`src/rtl/button_event_decoder_pkg.sv`:
```
// Shared constants for the pushbutton event decoder: FSM state encoding and default timing.
package btn_pkg;

  typedef enum logic [1:0] {
    ST_IDLE  = 2'd0,
    ST_PRESS = 2'd1,
    ST_HOLD  = 2'd2
  } state_t;

  localparam int unsigned LONG_MS_DEF   = 1000;
  localparam int unsigned REPEAT_MS_DEF = 200;
  localparam int unsigned CNT_W_DEF     = 11;

endpackage

```
`src/rtl/button_event_decoder_if.sv`:
```
// Button level/tick inputs and the decoded event outputs bundled for the decoder.
interface button_event_decoder_if #(
  parameter int unsigned CNT_W = 11
);

  logic             Clk1KHzEn;
  logic             sig_clean;
  logic             press_pulse;
  logic             release_pulse;
  logic             long_pulse;
  logic             repeat_pulse;
  logic             held;
  logic [CNT_W-1:0] hold_ms;

  modport master (
    output Clk1KHzEn, sig_clean,
    input  press_pulse, release_pulse, long_pulse, repeat_pulse, held, hold_ms
  );

  modport slave (
    input  Clk1KHzEn, sig_clean,
    output press_pulse, release_pulse, long_pulse, repeat_pulse, held, hold_ms
  );

endinterface

```
`src/rtl/button_event_decoder_edge_detect.sv`:
```
// Registered-history edge detector for a clean button level; rise/fall are combinational.
module edge_detect (
  input  logic Clk100MHz,
  input  logic reset,
  input  logic sig,
  output logic rise,
  output logic fall
);

  logic sig_d;

  // Reset loads the live level so a button held through reset never looks like a fresh press.
  always_ff @(posedge Clk100MHz) begin
    if (reset) sig_d <= sig;
    else       sig_d <= sig;
  end

  assign rise = sig & ~sig_d;
  assign fall = ~sig & sig_d;

endmodule

```
`src/rtl/button_event_decoder.sv`:
```
// Turns a debounced button level into press/release/long/repeat pulses timed by the 1 kHz tick.
module button_event_decoder
  import btn_pkg::*;
#(
  parameter int unsigned LONG_MS   = LONG_MS_DEF,
  parameter int unsigned REPEAT_MS = REPEAT_MS_DEF,
  parameter int unsigned CNT_W     = CNT_W_DEF
) (
  input  logic                   Clk100MHz,
  input  logic                   reset,
  button_event_decoder_if.slave  bus
);

  localparam logic [CNT_W-1:0] LONG_LAST = CNT_W'(LONG_MS - 1);
  localparam logic [CNT_W-1:0] REP_LAST  = CNT_W'(REPEAT_MS - 1);

  state_t           state;
  logic [CNT_W-1:0] ms_cnt;
  logic [CNT_W-1:0] rep_cnt;
  logic             rise;
  logic             fall;

  edge_detect u_edge (
    .Clk100MHz (Clk100MHz),
    .reset     (reset),
    .sig       (bus.sig_clean),
    .rise      (rise),
    .fall      (fall)
  );

  function automatic logic [CNT_W-1:0] sat_inc(input logic [CNT_W-1:0] v);
    return (v == '1) ? v : v + CNT_W'(1);
  endfunction

  // A fall always beats a coincident tick, so release never carries a long/repeat pulse.
  always_ff @(posedge Clk100MHz) begin
    if (reset) begin
      state             <= ST_IDLE;
      ms_cnt            <= '0;
      rep_cnt           <= '0;
      bus.press_pulse   <= 1'b0;
      bus.release_pulse <= 1'b0;
      bus.long_pulse    <= 1'b0;
      bus.repeat_pulse  <= 1'b0;
      bus.held          <= 1'b0;
      bus.hold_ms       <= '0;
    end else begin
      bus.press_pulse   <= 1'b0;
      bus.release_pulse <= 1'b0;
      bus.long_pulse    <= 1'b0;
      bus.repeat_pulse  <= 1'b0;
      case (state)
        ST_IDLE: begin
          if (rise) begin
            state           <= ST_PRESS;
            bus.press_pulse <= 1'b1;
            bus.held        <= 1'b1;
            ms_cnt          <= '0;
            bus.hold_ms     <= '0;
          end
        end
        ST_PRESS: begin
          if (fall) begin
            state             <= ST_IDLE;
            bus.release_pulse <= 1'b1;
            bus.held          <= 1'b0;
          end else if (bus.Clk1KHzEn) begin
            ms_cnt      <= ms_cnt + CNT_W'(1);
            bus.hold_ms <= sat_inc(bus.hold_ms);
            if (ms_cnt == LONG_LAST) begin
              state          <= ST_HOLD;
              bus.long_pulse <= 1'b1;
              rep_cnt        <= '0;
            end
          end
        end
        ST_HOLD: begin
          if (fall) begin
            state             <= ST_IDLE;
            bus.release_pulse <= 1'b1;
            bus.held          <= 1'b0;
          end else if (bus.Clk1KHzEn) begin
            bus.hold_ms <= sat_inc(bus.hold_ms);
            if (REPEAT_MS != 0) begin
              if (rep_cnt == REP_LAST) begin
                bus.repeat_pulse <= 1'b1;
                rep_cnt          <= '0;
              end else begin
                rep_cnt <= rep_cnt + CNT_W'(1);
              end
            end
          end
        end
        default: begin
          state    <= ST_IDLE;
          bus.held <= 1'b0;
        end
      endcase
    end
  end

endmodule
```
`src/flat_wrapper.sv`:
```
// flat-port wrapper written by rule: the top's interface ports become plain ports
module button_event_decoder_flat import btn_pkg::*;
#(
  parameter int unsigned LONG_MS   = LONG_MS_DEF,
  parameter int unsigned REPEAT_MS = REPEAT_MS_DEF,
  parameter int unsigned CNT_W     = CNT_W_DEF
)
  (Clk100MHz, reset, bus_Clk1KHzEn, bus_sig_clean, bus_press_pulse, bus_release_pulse, bus_long_pulse, bus_repeat_pulse, bus_held, bus_hold_ms);
  button_event_decoder_if #(.CNT_W(CNT_W)) bus_i ();
  input  logic Clk100MHz;
  input  logic reset;
  input wire logic [$bits(bus_i.Clk1KHzEn)-1:0] bus_Clk1KHzEn;
  input wire logic [$bits(bus_i.sig_clean)-1:0] bus_sig_clean;
  output wire logic [$bits(bus_i.press_pulse)-1:0] bus_press_pulse;
  output wire logic [$bits(bus_i.release_pulse)-1:0] bus_release_pulse;
  output wire logic [$bits(bus_i.long_pulse)-1:0] bus_long_pulse;
  output wire logic [$bits(bus_i.repeat_pulse)-1:0] bus_repeat_pulse;
  output wire logic [$bits(bus_i.held)-1:0] bus_held;
  output wire logic [$bits(bus_i.hold_ms)-1:0] bus_hold_ms;
  assign bus_i.Clk1KHzEn = bus_Clk1KHzEn;
  assign bus_i.sig_clean = bus_sig_clean;
  assign bus_press_pulse = bus_i.press_pulse;
  assign bus_release_pulse = bus_i.release_pulse;
  assign bus_long_pulse = bus_i.long_pulse;
  assign bus_repeat_pulse = bus_i.repeat_pulse;
  assign bus_held = bus_i.held;
  assign bus_hold_ms = bus_i.hold_ms;
  button_event_decoder #(.LONG_MS(LONG_MS), .REPEAT_MS(REPEAT_MS), .CNT_W(CNT_W)) u_core (.Clk100MHz(Clk100MHz), .reset(reset), .bus(bus_i));
endmodule
```
`config.mk`:
```
export PLATFORM = ihp-sg13g2
export DESIGN_NAME = button_event_decoder_flat
export DESIGN_NICKNAME = d
export VERILOG_FILES = /design/src/rtl/button_event_decoder_pkg.sv /design/src/rtl/button_event_decoder_if.sv /design/src/rtl/button_event_decoder_edge_detect.sv /design/src/rtl/button_event_decoder.sv /design/src/flat_wrapper.sv
export SDC_FILE = /design/constraint.sdc
export NUM_CORES = 1
export LEC_CHECK = 0
export BUFFER_PORTS_ARGS = -buffer_cell sg13g2_buf_4
export CAP_MARGIN = 30
export CORE_UTILIZATION = 59
export DETAILED_ROUTE_END_ITERATION = 6
export PLACE_DENSITY_LB_ADDON = 0.15
export SLEW_MARGIN = 5
export SYNTH_ARGS = -nofsm -noshare
export SYNTH_HDL_FRONTEND = slang
export SYNTH_HIERARCHICAL = 1
export SYNTH_SLANG_ARGS = --single-unit
export TNS_END_PERCENT = 100
```
`constraint.sdc`:
```
create_clock -name Clk100MHz -period 1.4 [get_ports Clk100MHz]
set_input_delay 0.07 -clock Clk100MHz [delete_from_list [all_inputs] [get_ports Clk100MHz]]
set_output_delay 0.07 -clock Clk100MHz [all_outputs]
set_load 0.01 [all_outputs]
```
==> metrics, run 1 <==
post-cts sizing count=0; vias in the first global route=1932; max-fanout violation count=0; synthesized area per cell=15.83 µm²; CP max stage delay=approximately 0.26 ns; period utilization=94.06%; die height=119.0 µm; vias=slightly above 2000; Startpoint Class=register; die width=119.0 µm; first-pass GRT wire length=10990 µm; VDD IR-drop max=roughly 2.8 mV; 1st-iter DRT viols=between 100 and 150; main area contributors after synthesis=dfrbpq_1 (48%), nor2_1 (4.9%), nor3_1 (4.6%); share of layout cells above drive strength 1=10.63%; synth-to-layout area growth=18.78%; top cell type's share of synthesized area=48.24%; CTS buffer count=9; CTS tree=built; fill cell total of the finished layout=314; critical path class=reg2reg; R2R Path End=u_core/bus.hold_ms[9]; largest net degree at the start of global routing=9; ys flop type=dfrbpq_1; I/O pin count=20; clock latency at the later pin of the worst-skew pair=~0.22 ns; row count=21; CP Capture Type=register; P per Cell Area=448.2 mW/mm²; Max FO, Critical Path=8; # clock sinks=41; drt first pass iters=4; FMAX=about 760 MHz; setup TNS=0 ns; Yosys top cell by area=dfrbpq_1; Pleak=125.6 nW; min Tclk post-route=1.317 ns; Starting Density=62.81%; CP delay by family, top=simple AND/OR/NAND/NOR gates; overall power=2.217 mW; mean number of vias per cell=5.779; CP Buf/Inv Count=1; HPWL Detailed=5008 µm; FF-to-FF path depth=6; critical path arrival=1.42 ns; Gate Count Post-Synth=263; Worst Hold Path EP=u_core/rep_cnt[9]; hold_sp=reset; Final ANT Viol Nets=0; Hold Vio Cnt, Final=0; clk slew on worst S/H paths=~0.04 ns; synth cell count leaders=dfrbpq_1 (41), nor2_1 (28), nor3_1 (21); slew margin rel.=89.46%; synth warn=5; Synth cell types=33; fin. max-slew vios=0; initial antenna violation count=0; num tapcells=0; MaxCap Viol Count=0; reg2reg start=u_core/bus.hold_ms[0]; CTS root buffer=buf_4; routability congestion estimate=0.4396; sequential area share after synthesis=48.24%; Clock Tree Buf Depth=2; final net count=347; post-synthesis register bit count=41; Worst Skew=roughly 0.007 ns; top-count cell post-synth=dfrbpq_1; aggregate global-route resource usage=6.835%; Slew @ Worst Pin=0.2644 ns; Hold Path Class=in2reg; crit path cell chain=nand4_1 > nor4_2 > buf_2 > nand4_1 > a21oi_1 > nor2b_1; WHS Path Cells=3; antenna cells=0; Core Area=0.006630 mm²; CP Depth=6; total congestion overflow=0; post-route DRC violation count=0; r2r setup slk=0.08 ns; endpoints failing setup=0; Routed wire per std cell=18.67 µm; Top cell by count, worst path=nand4_1; Worst EP required=~1.5 ns; area of the mapped netlist=0.004164 mm²; H-tree depth=3; total wire length=6497 µm; slowest stage cell on the critical path=dfrbpq_1; PortBufs=19; outcome=completed; full die area=0.01416 mm²
## state kept, by name (all words and copies together), names as in the netlist
signal and cells:
u_core/bus.held 1, u_core/bus.hold_ms 11, u_core/bus.long_pulse 1, u_core/bus.press_pulse 1, u_core/bus.release_pulse 1, u_core/bus.repeat_pulse 1
u_core/ms_cnt 11, u_core/rep_cnt 11, u_core/state 2, u_core/u_edge/sig_d 1
## layer usage
layer / global-route usage (%) / up-vias / wire (µm)
Metal3: 10.11 / 64 / 2757
Metal4: 0.03358 / 0 / 291
Metal2: 18.20 / 869 / 3447
Metal5: 0 / - / 0
Metal1: - / 1078 / -
## report_power, final
part           total [mW]  internal, mW  switching [mW]
clock network       0.521         0.251           0.270
registers            1.59          1.59         0.00439
logic               0.102        0.0353          0.0670
## worst reg2reg max path: stages (launching register included)
cell	delay (ns)
dfrbpq_1	0.26
nand4_1	0.25
nor4_2	0.17
buf_2	0.14
nand4_1	0.17
a21oi_1	0.11
nor2b_1	0.10
## cell type report
type	count	area [µm²]	share of cell area, %
clock buffer	9	130.6	2.641
inverter	16	87.09	1.761
clock inverter	7	38.10	0.7704
sequential	41	2009	40.61
multi-input combinational	192	1927	38.96
timing repair buffer	42	457.2	9.244
tie	41	297.6	6.016
## logic make-up (layout without fill, tap and decap cells)
group	after synthesis	count (layout)	synth area share [%]
buf+inv	28	74	5.142
other cells	2	41	0.3486
mux	6	6	2.614
flops	41	41	48.24
compound gates	42	42	9.890
simple gates	135	135	30.63
xor+xnor	9	9	3.137
## metrics by stage
| stage | std cells | instance area (µm²) | setup slack [ns] | utilization, % | hold slack (ns) |
|---|---|---|---|---|---|
| after global placement | 328 | 4737 | 0.1261 | 71.46 | 0.1714 |
| final | 348 | 4946 | 0.08315 | 74.60 | 0.1216 |
| after CTS | 345 | 4922 | 0.04384 | 74.25 | 0.1097 |
| after detailed placement | 328 | 4737 | 0.06105 | 71.46 | 0.1722 |
| after floorplan | 302 | 4447 | 0.2603 | - | 0.1022 |
| after global routing | 348 | 4946 | -0.03507 | 74.60 | 0.1118 |
## worst max-delay path by stage
stage | startpoint | end | slack [ns]
2_1_floorplan | u_core/u_edge/sig_d | u_core/rep_cnt[9] | 0.26
3_3_place_gp | u_core/bus.hold_ms[0] | u_core/bus.hold_ms[9] | 0.13
3_5_place_dp | u_core/bus.hold_ms[0] | u_core/bus.hold_ms[9] | 0.06
4_1_cts | u_core/bus.hold_ms[0] | u_core/bus.hold_ms[9] | 0.04
5_1_grt | u_core/bus.hold_ms[0] | u_core/bus.hold_ms[9] | -0.04
6_report | u_core/bus.hold_ms[0] | u_core/bus.hold_ms[9] | 0.08
## repair_timing
action,4_1_cts,5_1_grt
hold endpoints to repair,1,0
endpoints found under the setup margin,0,2
hold buffers,1,0
setup buffers,0,3
## cells in the final DEF, fill, tap and decap left out, types with 3 or more instances in the layout
master / Yosys / layout
a21oi_1: 20 / 20
and2_1: 5 / 5
and3_1: 8 / 8
buf_1: 6 / 19
buf_2: 4 / 3
buf_4: 0 / 28
dfrbpq_1: 41 / 41
inv_1: 16 / 23
mux2_1: 6 / 6
nand2_1: 14 / 14
nand2b_1: 3 / 3
nand3_1: 17 / 17
nand4_1: 10 / 10
nor2_1: 28 / 28
nor2b_1: 4 / 4
nor3_1: 21 / 21
nor4_1: 5 / 5
o21ai_1: 15 / 15
or2_1: 4 / 4
or3_1: 7 / 7
tiehi: 2 / 41
xor2_1: 8 / 8
(Power assumes the default switching activity.)
==> inputs of run 2 (changes only) <==
==> constraint.sdc (replaced) <==
create_clock -name Clk100MHz -period 1.4 [get_ports Clk100MHz]
set_input_delay 0.14 -clock Clk100MHz [delete_from_list [all_inputs] [get_ports Clk100MHz]]
set_output_delay 0.14 -clock Clk100MHz [all_outputs]
set_load 0.01 [all_outputs]
==> metrics, run 2 (synthesis gave the netlist of run 1 again) <==
fill cell total of the finished layout=307 (-2.2%); num tapcells=0 (unchanged); fin. max-slew vios=0 (unchanged); FMAX=758.3 MHz (-0.14%); WHS=0.2000 ns (+0.07841 ns); biggest regs=u_core/bus.hold_ms: 11 flops, u_core/ms_cnt: 11 flops, u_core/rep_cnt: 11 flops; sw frac=15.49% (+0.11 points); max-fanout violation count=0 (unchanged); endpoints failing setup=0 (unchanged); final worst setup slack=0.08126 ns (-0.001886 ns); crit path cell chain=nand4_1 > nor4_2 > buf_1 > and2_1 > nand4_1 > a21oi_1; dpl ws=0.1042 ns (+0.04317 ns); Metal4 usage=0% (-0.034 points); slew margin rel.=88.14% (-1.3 points); total congestion overflow=0 (unchanged); clk slew on worst S/H paths=0.04 ns (about the same); Starting Density=62.81% (unchanged); Worst Setup SP=u_core/bus.hold_ms[0]; outcome=completed; routability congestion estimate=0.4392 (about the same); GRT busiest layer=Metal2; commonest cells after routing, fill and taps aside=dfrbpq_1 (41), tiehi (41), buf_4 (28), nor2_1 (28), inv_1 (23); initial antenna violation count=0 (unchanged); Routed wire per std cell=18.79 µm (+0.63%); share of layout cells above drive strength 1=10.63% (unchanged); Hold Path Class=in2reg; mean number of vias per cell=5.603 (-3.0%); row count=21 (unchanged); die width=119.0 µm (unchanged); Top cell by count, worst path=nand4_1; HPWL Detailed=4911 µm (-1.9%); critical path class=reg2reg; slowest stage cell on the critical path=dfrbpq_1; Final ANT Viol Nets=0 (unchanged); post-route DRC violation count=0 (unchanged); internal power=1.876 mW (about the same); aggregate global-route resource usage=6.660% (-0.17 points); CTS tree=built; Sequential Area=0.002009 mm² (unchanged); hold_sp=bus_Clk1KHzEn; Worst Skew=0.005440 ns (-0.001723 ns); I/O pin count=20 (unchanged); total wire length=6538 µm (+0.63%); Logic pwr share=4.6% (about the same); Worst EP required=1.50 ns (about the same); sequential power share=71.8% (about the same); critical path arrival=1.42 ns (about the same); final net count=347 (unchanged); first-pass GRT wire length=10780 µm (-2.0%); CP max stage delay=0.27 ns (about the same); Hold Vio Cnt, Final=0 (unchanged); Pleak=127.0 nW (+1.1%); # clock sinks=41 (unchanged); synth-to-layout area growth=19.13%; full die area=0.01416 mm² (unchanged); Startpoint Class=register; CTS buffer count=9 (unchanged); P per Cell Area=447.5 mW/mm² (-0.16%); sw power=344.0 µW (+0.85%); CTS root buffer=buf_4; Clk pwr share=23.6% (about the same); H-tree depth=3 (unchanged); 1st-iter DRT viols=153 (+31%); Metal2 Resource Use GR=17.26% (-0.94 points); period utilization=94.20% (+0.13 points); min Tclk post-route=1.319 ns (+0.001886 ns); MaxCap Viol Count=0 (unchanged); CP Capture Type=register; reg2reg start=u_core/bus.hold_ms[0]; PortBufs=19 (unchanged); largest net degree at the start of global routing=9 (unchanged); vias=1950 (-3.0%); multi-input logic area=0.001927 mm² (unchanged); setup TNS=0 ns (unchanged); Clock Tree Buf Depth=2 (unchanged); clock latency at the later pin of the worst-skew pair=0.23 ns (about the same); die height=119.0 µm (unchanged); Metal3 Use GR=10.24% (+0.13 points); drt first pass iters=4 (unchanged); Max FO, Critical Path=8 (unchanged); vias in the first global route=1867 (-3.4%); Core Area=0.006630 mm² (unchanged); antenna cells=0 (unchanged); VDD IR-drop max=3.291 mV (+17%); Slew @ Worst Pin=0.2974 ns (+0.03307 ns)
==> run 2: power by group through the flow <==
| stage | Combinational, mW | Sequential, mW | Clock, mW |
|---|---|---|---|
| CTS | 0.101 | 1.59 | 0.543 |
| global route | 0.115 | 1.59 | 0.592 |
| finish | 0.103 | 1.59 | 0.523 |
| detailed placement | 0.0992 | 1.61 | 0 |
| floorplan | 0.0721 | 1.61 | 0 |
| global placement | 0.0977 | 1.61 | 0 |
==> run 2: repair_timing <==
action	in CTS	in global routing
resized for setup	0	0
endpoints found under the setup margin	0	2
endpoints found under the hold margin	1	0
setup buffers	0	5
hold buffers	1	0
==> run 2: critical path: cells and delay by family (launching register included) <==
family,cells,cell delay [ns]
flip-flops,1,0.27
buffers and inverters,1,0.13
AND/OR/NAND/NOR,4,0.69
AO/OA/AOI/OAI,1,0.09
==> run 2: layer usage <==
layer / vias up / wire length [µm]
Metal1: 1075 / -
Metal4: 3 / 177
Metal2: 824 / 3566
Metal5: - / 9
Metal3: 48 / 2786
==> run 2: path summary, 6_finish.rpt <==
kind / endpoint / cells past startpoint / slack [ns]
hold reg to reg: u_core/bus.held / 2 / 0.33
hold / removal: u_core/state[0] / 4 / 0.20
setup / recovery: u_core/bus.hold_ms[10] / 6 / 0.08
setup reg to reg: u_core/bus.hold_ms[10] / 6 / 0.08
==> run 2: cell type report <==
class / count / share of cell area (%)
Sequential cell: 41 / 40.49
Inverter: 16 / 1.756
Timing Repair Buffer: 42 / 9.510
Tie cell: 41 / 5.999
Clock buffer: 9 / 2.634
Clock inverter: 7 / 0.7681
Multi-Input combinational cell: 192 / 38.84
==> run 2: stage by stage <==
step | power (mW) | cell area (µm²) | std cells | utilization (%)
floorplan | 1.686 | 4447 | 302 | -
global route | 2.298 | 4961 | 348 | 74.82
finish | 2.220 | 4961 | 348 | 74.82
global placement | 1.712 | 4739 | 326 | 71.48
CTS | 2.237 | 4924 | 343 | 74.27
detailed placement | 1.713 | 4739 | 326 | 71.48
==> inputs of run 3 (changes only) <==
Settings changed: ABC_AREA from default to 1.
==> metrics, run 3 <==
VDD IR-drop max=4.896 mV (+49%); Starting Density=60.78% (-2.0 points); slowest stage cell on the critical path=dfrbpq_2; first-pass GRT wire length=10660 µm (-1.1%); vias=1919 (-1.6%); synth cell count leaders=nand2_1 (44), nor2_1 (44), inv_1 (43); sequential power share=70.6% (-1.2 points); row count=21 (unchanged); post-route DRC violation count=0 (unchanged); ys flop type=dfrbpq_1; MaxCap Viol Count=0 (unchanged); 1st-iter DRT viols=97 (-37%); Logic pwr share=6.6% (+2.0 points); HPWL Detailed=4818 µm (-1.9%); slew margin rel.=92.15% (+4.0 points); Clk pwr share=22.7% (-0.9 points); Sequential Area=0.002014 mm² (+0.27%); overall power=2.290 mW (+3.1%); sequential area share after synthesis=51.32% (+3.1 points); PortBufs=19 (unchanged); sw power=373.8 µW (+8.7%); CTS buffer count=9 (unchanged); routability congestion estimate=0.4645 (+5.8%); sw frac=16.33% (+0.83 points); critical path class=reg2reg; synth-to-layout area growth=24.90%; min Tclk post-route=1.337 ns (+0.01795 ns); FMAX=748.1 MHz (-1.3%); commonest cells after routing, fill and taps aside=inv_1 (48), tiehi (41), dfrbpq_1 (38), nor2_1 (35), nand2_1 (34); Yosys top cell by area=dfrbpq_1; aggregate global-route resource usage=6.877% (+0.22 points); CTS root buffer=buf_4; dpl ws=0.03608 ns (-0.06814 ns); biggest regs=u_core/bus.hold_ms: 11 flops, u_core/ms_cnt: 11 flops, u_core/rep_cnt: 11 flops; Slew @ Worst Pin=0.1969 ns (-0.1005 ns); # clock sinks=41 (unchanged); Max FO, Critical Path=4 (-4); Routed wire per std cell=17.01 µm (-9.4%); Core Area=0.006439 mm² (-2.9%); final net count=369 (+6.3%); area of the mapped netlist=0.003914 mm² (-6.0%); multi-input logic area=0.001691 mm² (-12%); final worst setup slack=0.06331 ns (-0.01795 ns); Gate Count Post-Synth=278 (+5.7%); drt first pass iters=4 (unchanged); I/O pin count=20 (unchanged); internal power=1.916 mW (+2.1%); Synth cell types=25 (-24%); full die area=0.01356 mm² (-4.3%); P per Cell Area=468.4 mW/mm² (+4.7%); Worst EP required=1.51 ns (about the same); most common cell after layout, fill and taps aside=inv_1; Hold Path Class=in2reg; final core utilization=75.91% (+1.1 points); setup TNS=0 ns (unchanged); period utilization=95.48% (+1.3 points); largest net degree at the start of global routing=9 (unchanged); vias in the first global route=1936 (+3.7%); CTS tree=built; clock latency at the later pin of the worst-skew pair=0.23 ns (about the same); initial antenna violation count=0 (unchanged); CP Capture Type=register; crit path cell chain=nand2_2 > nor3_2 > nand4_1 > nor3_2 > nand3_1 > nand2_2 > nand2_2 > buf_2 > buf_1 > a21oi_2; Top cell by count, worst path=nand2_2; clk slew on worst S/H paths=0.05 ns (about the same); fin. max-slew vios=0 (unchanged); H-tree depth=3 (unchanged); Worst Skew=0.005150 ns (-0.0002895 ns); Startpoint Class=register; r2r setup slk=0.06 ns (-0.02 ns); share of layout cells above drive strength 1=18.65% (+8.0 points); DP Cell Count=348 (+6.7%); Pleak=120.2 nW (-5.3%); critical path arrival=1.45 ns (+0.03 ns); Clock Tree Buf Depth=2 (unchanged); Hold Vio Cnt, Final=0 (unchanged); top cell type's share of synthesized area=51.32% (+3.1 points); endpoints failing setup=0 (unchanged); die height=116.4 µm (-2.2%); synthesized area per cell=14.08 µm² (-11%); RSZ-0062 raised after global routing=true; fill cell total of the finished layout=297 (-3.3%); Final ANT Viol Nets=0 (unchanged); outcome=completed; main area contributors after synthesis=dfrbpq_1 (51%), nand2_1 (8.2%), nor2_1 (8.2%); total wire length=6295 µm (-3.7%); total congestion overflow=0 (unchanged); die width=116.4 µm (-2.2%); CP max stage delay=0.20 ns (-0.07 ns); antenna cells=0 (unchanged); max-fanout violation count=0 (unchanged); mean number of vias per cell=5.186 (-7.4%); post-synthesis register bit count=41 (unchanged); num tapcells=0 (unchanged); synth warn=5 (unchanged); Post-Layout Cell Count=370 (+6.3%)
==> run 3: power groups by stage <==
stage               clock [mW]  sequential [mW]  combinational (mW)
floorplan                    0             1.64              0.0784
global placement             0             1.64               0.130
detailed placement           0             1.64               0.131
CTS                      0.535             1.62               0.133
global route             0.587             1.62               0.171
finish                   0.520             1.62               0.152
==> run 3: final timing paths <==
check	startpoint	endpoint	cells after the start
hold reg to reg	u_core/ms_cnt[1]	u_core/ms_cnt[1]	2
hold / removal	bus_sig_clean	u_core/bus.release_pulse	4
setup / recovery	u_core/bus.hold_ms[0]	u_core/bus.hold_ms[0]	10
setup reg to reg	u_core/bus.hold_ms[0]	u_core/bus.hold_ms[0]	10
==> run 3: area by class of cell <==
cell class	count	share of cell area [%]
tie cells	41	6.088
clock inverters	7	0.7795
flip-flops and latches	41	41.20
multi-input cells	186	34.60
clock buffers	9	2.673
repair buffers	40	9.354
inverters	46	5.308
==> run 3: stage by stage <==
stage / instance area, µm² / hold slack [ns]
after floorplan: 4197 / 0.1722
after global placement: 4554 / 0.2447
after detailed placement: 4554 / 0.2467
after CTS: 4739 / 0.1247
after global routing: 4888 / 0.1180
final: 4888 / 0.1339
==> run 3: cells by family after synthesis <==
family | Yosys count | synth area share [%]
simple gates | 151 | 32.36
xor+xnor | 2 | 0.7418
flops | 41 | 51.32
other cells | 2 | 0.3709
compound gates | 33 | 7.926
buf+inv | 49 | 7.279
==> run 3: per-layer routing <==
metal	wire (µm)	part of all wire [%]	track usage [%]	up-vias
Metal1	-	-	-	1052
Metal2	3461	55	18.98	816
Metal3	2578	41	9.793	51
Metal4	255	4.1	0	0
Metal5	0	0	0	-
==> run 3: critical path: cells and delay by family, from the launching register on <==
kind	cells	cell delay (ns)
compound gates	1	0.06
simple gates	7	0.78
buf+inv	2	0.18
flops	1	0.20
==> run 3: timing repair <==
action,in CTS,in global routing
hold buffers,1,0
endpoints found under the hold margin,1,0
setup buffers,0,5
resized for setup,0,31
endpoints found under the setup margin,0,22
